==> config.mk <==
export PLATFORM = ihp-sg13g2
export DESIGN_NAME = aes_round_ctrl
export DESIGN_NICKNAME = d
export VERILOG_FILES = /design/src/rtl/aes_round_ctrl.sv
export SDC_FILE = /design/constraint.sdc
export NUM_CORES = 1
export LEC_CHECK = 0
export BUFFER_PORTS_ARGS = -buffer_cell sg13g2_buf_2
export CORE_ASPECT_RATIO = 2
export CORE_UTILIZATION = 32
export DETAILED_ROUTE_END_ITERATION = 12
export PLACE_DENSITY_LB_ADDON = 0.2
export RECOVER_POWER = 25
export SYNTH_ARGS = -nofsm -noshare
export SYNTH_HDL_FRONTEND = slang
export SYNTH_SLANG_ARGS = --single-unit
==> constraint.sdc <==
create_clock -name clk -period 3.47 [get_ports clk]
set_input_delay 0 -clock clk [delete_from_list [all_inputs] [get_ports clk]]
set_output_delay 0 -clock clk [all_outputs]
set_load 0.1 [all_outputs]
==> src/rtl/aes_round_ctrl.sv <==
// aes_round_ctrl: round sequencer for an iterative AES-128 encryption datapath
// Ports: clk/rst (async active-high); in_valid/in_ready/plaintext accept a block;
// round_index/key_expand drive the key generator, round_key returns its registered key;
// state_out/last_round feed the external round function, round_fn is its result;
// out_valid/out_ready/ciphertext hold the result until consumed.
module aes_round_ctrl #(
    parameter int NR = 10
) (
    input  logic         clk,
    input  logic         rst,
    input  logic         in_valid,
    output logic         in_ready,
    input  logic [127:0] plaintext,
    output logic [3:0]   round_index,
    output logic         key_expand,
    input  logic [127:0] round_key,
    output logic [127:0] state_out,
    output logic         last_round,
    input  logic [127:0] round_fn,
    output logic         out_valid,
    input  logic         out_ready,
    output logic [127:0] ciphertext
);
    localparam logic [3:0] W_NR = 4'(NR);
    localparam logic [3:0] W_LAST_STEP = 4'(NR - 1);

    typedef enum logic [2:0] {IDLE, KEYGEN, FETCH, APPLY, DONE} state_t;

    state_t       r_state, w_next;
    logic [3:0]   r_step;
    logic [3:0]   r_round;
    logic [127:0] r_data;
    logic         w_rounds;

    assign w_rounds = (r_state == FETCH) || (r_state == APPLY);

    always_ff @(posedge clk or posedge rst) begin
        if (rst) begin
            r_state <= IDLE;
            r_step  <= '0;
            r_round <= '0;
            r_data  <= '0;
        end else begin
            r_state <= w_next;
            case (r_state)
                IDLE: if (in_valid) begin
                    r_data  <= plaintext;
                    r_step  <= '0;
                    r_round <= '0;
                end
                KEYGEN: r_step <= r_step + 4'd1;
                // round 0 is the bare AddRoundKey; later rounds take the external function's result
                APPLY: begin
                    r_data <= (r_round == 4'd0 ? r_data : round_fn) ^ round_key;
                    if (r_round != W_NR) r_round <= r_round + 4'd1;
                end
                default: ;
            endcase
        end
    end

    always_comb begin
        w_next = r_state;
        case (r_state)
            IDLE:    w_next = in_valid ? KEYGEN : IDLE;
            KEYGEN:  w_next = (r_step == W_LAST_STEP) ? FETCH : KEYGEN;
            FETCH:   w_next = APPLY;
            APPLY:   w_next = (r_round == W_NR) ? DONE : FETCH;
            DONE:    w_next = out_ready ? IDLE : DONE;
            default: w_next = IDLE;
        endcase
    end

    assign in_ready    = r_state == IDLE;
    assign key_expand  = r_state == KEYGEN;
    assign out_valid   = r_state == DONE;
    assign round_index = key_expand ? r_step : w_rounds ? r_round : 4'd0;
    assign last_round  = w_rounds && (r_round == W_NR);
    assign state_out   = r_data;
    assign ciphertext  = r_data;
endmodule
==> results by group, run 1 <==
Run status
  – Run status: finished with violations
  – Failing checks: fanout limit

Floorplanning
  – Starting density of the core: 0.325
  – Chip height: 384 um
  – Die X: 209 um
  – Core ar.: 59800 um2
  – # rows: 91
  – Tapcells: 0
  – Io pins: 652
  – Die Outline Area: 80300 um2

Power and ir drop
  – Total power: 18.9 mW
  – PwrDens: 584 nW/um2
  – Peak VDD IR: 6.83 mV
  – Pleak: 2030 nW

Flow run
  – Max cap viols: 0

Clock tree
  – Htree depth: 5
  – CTS tree: built
  – Total CTS buffers: 49
  – Clock-pin slew on the worst setup and hold paths: 0.02 ns
  – CTS Root Cell: buf_16
  – TritonCTS Sinks: 139
  – Clock Latency Late Sink: 0.30 ns
  – Max clock buf depth: 3

GRT
  – Gr ovfl total: 0
  – Tot GR Track Use: 0.107
  – Vias in the first global route: 12869
  – Largest net degree at the start of global routing: 17
  – First-pass GRT wire length: 98500 um
  – Initial antenna violation count: 0

STA
  – Slew headroom: 0.721
  – Fin. Hold Viols: 0
  – Worst-margin pin slew: 0.700 ns
  – Max-fanout violation count: 1
  – Fmax: 348 MHz
  – Max-slew violations: 0
  – RSZ-0062 raised after global routing: false
  – Post-layout min period: 2.87 ns
  – Period utilization: 0.827
  – Final setup viols: 0
  – Final setup TNS: 0 ns
  – Skew final: 0.00352 ns

Route
  – Via count: 12292
  – DRC viols: 0
  – Avg WL per Cell: 30.2 um
  – Metal2 WL: 33500 um
  – DRT Pass-1 Iters: 4
  – Post-Route WL: 66600 um
  – Post-route ant nets: 0
  – WL Metal4: 1700 um
  – Drt initial violations: 669
  – Post-DR vias/cell: 5.58
  – DR WL Metal3: 31400 um

Yosys
  – YS warnings: 1
  – Synth unique cells: 27
  – Synthesized area per cell: 16.1 um2
  – Seq cells post-synth: 139
  – Mapped Area: 19400 um2
  – Syn Nets: 1595
  – Syn Inst Count: 1207
  – Sequential-to-total area share from yosys stat: 0.350

Critical path
  – Termination of the worst setup path: ciphertext[71]
  – Setup crit start kind: register
  – Capturing element type of the critical path: register
  – WS Path Type: register to register
  – Worst R2R Setup Slack: 0.60 ns
  – Crit Reg-Reg Startpoint: r_round[2]
  – Critical path required time: 3.64 ns
  – Worst Path Arrival: 3.04 ns
  – Critical path origin: r_round[2]
  – Reg-to-Reg End: ciphertext[71]
  – Reg2Reg Depth: 9
  – CP Max Fanout: 8

Final layout
  – # diodes: 0
  – Syn-to-layout area delta: 66.2%
  – Share of layout cells above drive strength 1: 0.299
  – Commonest cells after routing, fill and taps aside: 607 x buf_2, 356 x dlygate4sd3_1, 204 x buf_1
  – Final net count: 2582
  – Commonest non-fill, non-tap cell in the layout: buf_2

Place
  – Post-DP HPWL: 51600 um
  – Count of input and output buffers: 651
  – RePlAce Congestion: 0.636

Worst hold path
  – Worst hold path type: input pin to register
==> how the worst min path moves through the flow <==
stage | startpoint | end | slack (ns) | cells past startpoint
after floorplan | round_key[0] | ciphertext[0] | 0.15 | 2
after global placement | round_key[46] | ciphertext[46] | 0.22 | 3
after detailed placement | round_key[34] | ciphertext[34] | 0.22 | 3
after CTS | plaintext[53] | ciphertext[53] | 0.002 | 4
after global routing | plaintext[53] | ciphertext[53] | 0.004 | 4
final | plaintext[53] | ciphertext[53] | 0.04 | 4
==> cell families (layout without fill, tap and decap cells) <==
logic type / count (synthesis) / count (layout) / share of synthesized area
AND/OR/NAND/NOR: 296 / 296 / 0.152
AO/OA/AOI/OAI: 272 / 272 / 0.163
buffers and inverters: 241 / 1237 / 0.117
flip-flops: 139 / 139 / 0.350
XOR/XNOR: 130 / 130 / 0.0971
multiplexers: 129 / 129 / 0.120
==> power breakdown <==
part / switching [mW] / internal [mW] / total [mW]
Combinational: 7.46 / 4.69 / 12.2
Clock: 0.730 / 2.05 / 2.78
Sequential: 0.622 / 3.30 / 3.92
==> layout make-up <==
cell class | instances | area (um2)
Clock buffer | 49 | 2220
Inverter | 10 | 54.4
Clock inverter | 11 | 59.9
Sequential cell | 139 | 6810
Timing Repair Buffer | 1167 | 12800
Multi-Input combinational cell | 827 | 10300
Fill cell | 3349 | 27500
==> stage by stage <==
step | std cells | area (um2) | worst slack, ns | hold WS [ns] | utilization
5_1_grt | 2203 | 32300 | 0.419 | 0.00399 | 0.540
3_3_place_gp | 1787 | 24300 | 1.41 | 0.215 | 0.406
3_5_place_dp | 1787 | 24300 | 1.35 | 0.217 | 0.406
4_1_cts | 2203 | 32400 | 0.612 | 0.00249 | 0.542
6_report | 2203 | 32300 | 0.600 | 0.0365 | 0.540
2_1_floorplan | 1207 | 19400 | 0.890 | 0.147 | -
==> routing by layer <==
metal   part of all wire  global-route usage
Metal5                 0                   0
Metal3              0.47               0.175
Metal2              0.50               0.262
Metal4             0.026            0.000929
==> critical path, cell delays in order, from the launching register on <==
cell and delay [ns]:
dfrbpq_1 0.22, nor4_2 0.60, buf_1 0.27, buf_1 0.19
buf_1 0.26, mux2_1 0.22, xnor2_1 0.09, dlygate4sd3_1 0.39
o21ai_1 0.10, dlygate4sd3_1 0.40
==> Yosys cell counts <==
cell type,instances,share of area
xnor2_1,130,0.097
nand2b_1,2,0.00093
o21ai_1,137,0.064
nand3b_1,2,0.0013
and2_1,63,0.029
inv_1,10,0.0028
or3_1,1,0.00065
nand4_1,1,0.00056
a22oi_1,5,0.0028
buf_2,24,0.011
buf_8,5,0.0061
or4_1,1,0.00075
nand3_1,6,0.0028
and3_1,69,0.045
dfrbpq_1,139,0.35
mux2_1,129,0.12
a221oi_1,128,0.096
buf_16,10,0.023
a21oi_1,2,0.00093
nor3_1,5,0.0023
buf_1,186,0.069
nor2b_1,131,0.061
nor4_2,1,0.0011
nand2_1,2,0.00075
nor2_2,1,0.00056
buf_4,6,0.0045
nor2_1,11,0.0041
==> flip-flops by register name, indices dropped and copies added, names as in the netlist <==
signal      count
r_round         4
r_state         3
ciphertext    128
r_step          4
==> repair_timing <==
item,4_1_cts,5_1_grt
hold buffers,356,0
hold endpoints to repair,131,0
setup endpoints to repair,0,0
gates resized for setup,0,0
setup buffers,0,0
Power figures use the tool's default switching activity.
==> inputs of run 2 (changes only) <==
Settings changed: ABC_AREA set to 1.
Clock period 3.47 ns to 2.7 ns, I/O delays scaled along.
==> results by group, run 2 <==
Floorplanning
  – Core ar.: 59600 um2 (-0.28%)
  – Die Outline Area: 79900 um2 (-0.40%)
  – Tapcells: 0 (unchanged)
  – Io pins: 652 (unchanged)
  – Starting density of the core: 0.325 (-0.000591)
  – Chip height: 383 um (-0.21%)
  – Die X: 209 um (-0.19%)
  – # rows: 91 (unchanged)

Yosys
  – Mapped Area: 19300 um2 (-0.46%)
  – Synth unique cells: 20 (-26%)
  – Syn Inst Count: 1579 (+31%)
  – YS warnings: 1 (unchanged)
  – Synth top area cells: dfrbpq_1 35%, nand3_1 18%, nand2b_1 12%, nand2_1 10%, a22oi_1 7.2%
  – Post-synth top area cell: dfrbpq_1
  – Syn Nets: 1967 (+23%)
  – Sequential-to-total area share from yosys stat: 0.352 (+0.00170)
  – Seq cells post-synth: 139 (unchanged)
  – Top_reg_cell synth: dfrbpq_1
  – Top-count cell post-synth: nand3_1
  – Synthesized area per cell: 12.3 um2 (-24%)
  – Top cell type's share of synthesized area: 0.352 (+0.00170)
  – Commonest cells in the synthesized netlist: 392 x nand3_1, 273 x nand2_1, 258 x nand2b_1

Final layout
  – Share of layout cells above drive strength 1: 0.269 (-0.0293)
  – Commonest cells after routing, fill and taps aside: 610 x buf_2, 392 x nand3_1, 274 x nand2_1
  – Syn-to-layout area delta: 58.0%
  – Final net count: 2859 (+11%)
  – # diodes: 0 (unchanged)
  – Commonest non-fill, non-tap cell in the layout: buf_2
  – Largest register FFs: 128 (unchanged)

Route
  – DRT Pass-1 Iters: 4 (unchanged)
  – Avg WL per Cell: 29.2 um (-3.5%)
  – DRC viols: 0 (unchanged)
  – Via count: 13775 (+12%)
  – Post-route ant nets: 0 (unchanged)
  – Post-DR vias/cell: 5.55 (-0.45%)
  – Post-Route WL: 72400 um (+8.7%)
  – DR WL Metal3: 34100 um (+8.9%)
  – Drt initial violations: 816 (+22%)
  – WL Metal4: 2230 um (+31%)
  – Metal2 WL: 36000 um (+7.3%)

Critical path
  – Reg-to-Reg End: ciphertext[121]
  – WS Path Type: register to register
  – Worst Path Arrival: 2.34 ns (-0.70 ns)
  – Critical path required time: 2.88 ns (-0.76 ns)
  – Reg2Reg Depth: 11 (+2)
  – CP Max Fanout: 8 (unchanged)
  – Worst R2R Setup Slack: 0.54 ns (-0.06 ns)
  – Capturing element type of the critical path: register
  – Termination of the worst setup path: ciphertext[121]
  – Setup crit start kind: register
  – Crit Reg-Reg Startpoint: r_state[2]
  – Critical path origin: r_state[2]

Run status
  – Failing checks: fanout limit
  – Run status: finished with violations

Place
  – Post-DP HPWL: 58000 um (+12%)
  – Setup WS pre-CTS: 0.886 ns (-0.463 ns)
  – RePlAce Congestion: 0.679 (+6.7%)
  – Count of input and output buffers: 651 (unchanged)

Worst hold path
  – Worst hold path type: input pin to asynchronous set/reset pin

Clock tree
  – Clock-pin slew on the worst setup and hold paths: 0.02 ns (about the same)
  – Total CTS buffers: 49 (unchanged)
  – CTS Root Cell: buf_16
  – Post-cts sizing count: 0 (unchanged)
  – Htree depth: 5 (unchanged)
  – Max clock buf depth: 3 (unchanged)
  – TritonCTS Sinks: 139 (unchanged)
  – Clock Latency Late Sink: 0.30 ns (about the same)
  – Hold_buf cts: 258 (-28%)
  – CTS tree: built
  – Setup Fix Bufs, Post-CTS: 0 (unchanged)

STA
  – Final setup viols: 0 (unchanged)
  – Final setup TNS: 0 ns (unchanged)
  – RSZ-0062 raised after global routing: false
  – Max-fanout violation count: 1 (unchanged)
  – Skew final: 0.00673 ns (+0.00321 ns)
  – Post-layout min period: 2.16 ns (-0.714 ns)
  – Worst-margin pin slew: 0.443 ns (-0.257 ns)
  – Slew headroom: 0.823 (+0.102)
  – Period utilization: 0.799 (-0.0284)
  – Fin. Hold Viols: 0 (unchanged)
  – Max-slew violations: 0 (unchanged)
  – Setup ws final: 0.544 ns (-0.0564 ns)
  – Fmax: 464 MHz (+33%)

GRT
  – Largest net degree at the start of global routing: 17 (unchanged)
  – First-pass GRT wire length: 107000 um (+8.3%)
  – Initial antenna violation count: 0 (unchanged)
  – Vias in the first global route: 14135 (+9.8%)
  – Tot GR Track Use: 0.117 (+0.00997)
  – Gr ovfl total: 0 (unchanged)

Power and ir drop
  – PwrDens: 749 nW/um2 (+28%)
  – Pleak: 2060 nW (+1.7%)
  – Peak VDD IR: 15.3 mV (+120%)

Flow run
  – Max cap viols: 0 (unchanged)
==> run 2: cell count changes in the layout (fill, tap and decap cells not counted), moves of 129 or more <==
cell      previous run  this run
nand3_1              6       392
nand2_1              2       274
inv_1               21       153
xnor2_1            130         1
nor2b_1            131         1
nand2b_1             2       258
mux2_1             129         0
==> run 2: how the worst min path moves through the flow <==
stage	cells after the start	startpoint	slack, ns	endpoint
floorplan	2	out_ready	0.12	r_state[2]
global placement	3	out_ready	0.20	r_state[2]
detailed placement	3	out_ready	0.20	r_state[2]
CTS	2	rst	0.15	ciphertext[62]
global route	2	rst	0.15	ciphertext[62]
finish	2	rst	0.14	ciphertext[62]
==> run 2: kinds of logic (layout without fill, tap and decap cells) <==
logic type                Yosys count  in the layout  share of synthesized area
DFF                               139            139                      0.352
xor gates and xnor gates            1              1                   0.000750
AOI/OAI and AO/OA                 142            142                     0.0786
and+or+nand+nor                   939            939                      0.415
buffers and inverters             358           1259                      0.153
==> run 2: layout make-up <==
class	count	area, um2
multi-input cells	1082	9570
inverters	142	773
clock inverters	11	59.9
clock buffers	49	2220
repair buffers	1057	11100
flip-flops and latches	139	6810
fillers	3581	29000
==> run 2: critical path: stages, from the launching register on <==
cell and delay, ns:
dfrbpq_1 0.19, inv_1 0.06, nand2_2 0.07, nor2_1 0.16
buf_1 0.22, buf_2 0.19, buf_1 0.19, buf_1 0.20
buf_1 0.23, nand3_1 0.12, nand2_1 0.04, dlygate4sd3_1 0.36
==> run 2: metrics by stage <==
stage	utilization	instance area, um2	hold WS [ns]	cells	power [mW]
after floorplan	-	19300	0.123	1579	15.3
after global placement	0.405	24200	0.204	2162	17.4
after detailed placement	0.405	24200	0.204	2162	17.5
after CTS	0.514	30600	0.152	2480	22.9
after global routing	0.513	30600	0.149	2480	23.9
final	0.513	30600	0.140	2480	22.9
==> run 2: metal layers <==
layer / vias up / global-route usage / part of all wire
Metal5: - / 0 / 0
Metal4: 0 / 0.00356 / 0.031
Metal3: 362 / 0.193 / 0.47
Metal2: 6402 / 0.282 / 0.50
Metal1: 7011 / - / -
==> run 2: power by group <==
part | total (mW) | internal, mW | switching (mW)
registers | 5.01 | 4.25 | 0.757
logic | 14.3 | 4.26 | 10.0
clock network | 3.59 | 2.64 | 0.950
==> inputs of run 3 (changes only) <==
Clock period 2.7 ns to 2.1 ns, I/O delays scaled along.
==> results by group, run 3 (synthesis gave the netlist of run 2 again) <==
Final layout
  – # diodes: 0 (unchanged)
  – Syn-to-layout area delta: 59.4%
  – Final net count: 2874 (+0.52%)
  – Largest register FFs: 128 (unchanged)
  – Commonest non-fill, non-tap cell in the layout: buf_2
  – FF+latch area: 6810 um2 (unchanged)
  – Multi-input gate area: 9580 um2 (about the same)
  – Commonest cells after routing, fill and taps aside: 666 x buf_2, 392 x nand3_1, 273 x nand2_1
  – Post-Layout Inst Area: 30800 um2 (+0.91%)
  – Filler instances: 3515 (-1.8%)
  – Share of layout cells above drive strength 1: 0.293 (+0.0232)

Power and ir drop
  – Total power: 29.6 mW (+29%)
  – Comb power frac: 0.626 (+0.002)
  – Pint: 14.5 mW (+30%)
  – Switching Share: 0.510 (-0.00317)
  – PwrDens: 961 nW/um2 (+28%)
  – Pleak: 2060 nW (about the same)
  – Flop pwr share: 0.218 (about the same)
  – Psw: 15.1 mW (+29%)
  – Peak VDD IR: 11.3 mV (-26%)
  – Clk network pwr share: 0.156 (about the same)

STA
  – Final setup viols: 0 (unchanged)
  – Max-fanout violation count: 1 (unchanged)
  – Worst-margin pin slew: 0.285 ns (-0.158 ns)
  – Fmax: 521 MHz (+12%)
  – Slew headroom: 0.886 (+0.0631)
  – Post-layout min period: 1.92 ns (-0.235 ns)
  – Skew final: 0.00517 ns (-0.00156 ns)
  – Period utilization: 0.915 (+0.116)
  – Fin Hold WS: 0.250 ns (+0.110 ns)
  – Fin. Hold Viols: 0 (unchanged)
  – Max-slew violations: 0 (unchanged)

Floorplanning
  – Starting density of the core: 0.325 (unchanged)
  – Die Outline Area: 79900 um2 (unchanged)
  – Chip height: 383 um (unchanged)
  – Die X: 209 um (unchanged)
  – # rows: 91 (unchanged)
  – Io pins: 652 (unchanged)
  – Tapcells: 0 (unchanged)
  – Core ar.: 59600 um2 (unchanged)

Route
  – Post-DR vias/cell: 5.52 (-0.66%)
  – Via count: 13767 (-0.058%)
  – Post-route ant nets: 0 (unchanged)
  – DRC viols: 0 (unchanged)
  – Drt initial violations: 798 (-2.2%)
  – Avg WL per Cell: 28.9 um (-0.83%)
  – DRT Pass-1 Iters: 5 (+1)
  – Post-Route WL: 72200 um (-0.23%)

Clock tree
  – Clock-pin slew on the worst setup and hold paths: 0.02 ns (about the same)
  – Max clock buf depth: 3 (unchanged)
  – CTS tree: built
  – Clock Latency Late Sink: 0.30 ns (about the same)
  – Total CTS buffers: 49 (unchanged)
  – Htree depth: 5 (unchanged)
  – TritonCTS Sinks: 139 (unchanged)
  – CTS Root Cell: buf_16

GRT
  – First-pass GRT wire length: 107000 um (-0.22%)
  – Largest net degree at the start of global routing: 17 (unchanged)
  – Gr ovfl total: 0 (unchanged)
  – Vias in the first global route: 14077 (-0.41%)
  – Initial antenna violation count: 0 (unchanged)
  – Tot GR Track Use: 0.117 (-0.000516)

Place
  – Post-Place Cell Area: 24200 um2 (+0.38%)
  – RePlAce Congestion: 0.642 (-5.4%)
  – Post-DP HPWL: 57600 um (-0.74%)
  – Count of input and output buffers: 651 (unchanged)

Critical path
  – Critical path required time: 2.27 ns (-0.61 ns)
  – CP Max Fanout: 8 (unchanged)
  – WS Path Type: register to register
  – Capturing element type of the critical path: register
  – Worst Path Arrival: 2.10 ns (-0.24 ns)
  – Setup crit start kind: register

Run status
  – Failing checks: fanout limit
  – Run status: finished with violations

Flow run
  – Max cap viols: 0 (unchanged)

Worst hold path
  – Worst hold path type: input pin to asynchronous set/reset pin
## run 3: routing by layer
| metal | vias to the layer above | GRT usage | wire length, um |
|---|---|---|---|
| Metal1 | 7042 | - | - |
| Metal2 | 6383 | 0.286 | 36300 |
| Metal3 | 340 | 0.190 | 33600 |
| Metal4 | 2 | 0.00159 | 2280 |
| Metal5 | - | 0 | 2 |
## run 3: final timing paths
path                            start              to  slack, ns  cells after the start
max                        r_round[3]  ciphertext[94]       0.18                     10
min                               rst  ciphertext[38]       0.25                      3
max reg2reg                r_round[3]  ciphertext[94]       0.18                     10
min reg2reg                 r_step[2]       r_step[2]       0.30                      2
max in group asynchronous         rst  ciphertext[88]       1.21                      5
min in group clk            out_ready      r_state[2]       0.27                      4
## run 3: power by group through the flow
stage	clock [mW]	combinational [mW]	sequential [mW]
floorplan	0	9.58	10.0
global placement	0	15.9	6.42
detailed placement	0	16.1	6.44
CTS	4.65	18.4	6.44
global route	4.80	19.6	6.60
finish	4.62	18.6	6.46
## run 3: repair_timing
action                                  4_1_cts  5_1_grt
endpoints found under the hold margin       131        0
endpoints found under the setup margin        0       61
resized for setup                             0        8
setup buffers                                 0        7
hold buffers                                259        0
## run 3: final cells by class
cell class                      instances  share of cell area
Clock buffer                           49              0.0721
Clock inverter                         11             0.00194
Inverter                              142              0.0251
Multi-Input combinational cell       1082               0.311
Sequential cell                       139               0.221
Timing Repair Buffer                 1072               0.370
## run 3: per-stage QoR
| stage | util | setup TNS [ns] | setup WS (ns) | std cells |
|---|---|---|---|---|
| 3_3_place_gp | 0.407 | 0 | 0.378 | 2169 |
| 2_1_floorplan | - | 0 | 0.435 | 1579 |
| 5_1_grt | 0.517 | -0.00987 | -0.00585 | 2495 |
| 6_report | 0.517 | 0 | 0.179 | 2495 |
| 3_5_place_dp | 0.407 | 0 | 0.391 | 2169 |
| 4_1_cts | 0.516 | 0 | 0.0221 | 2488 |
## run 3: critical path: stages (launching register included)
cell and delay, ns:
dfrbpq_1 0.22, nor2_2 0.22, buf_2 0.20, buf_1 0.20, buf_1 0.16, nand3_1 0.13, nand2_1 0.07, nand2b_1 0.08
nand3_1 0.06, nand2_1 0.06, dlygate4sd3_1 0.38
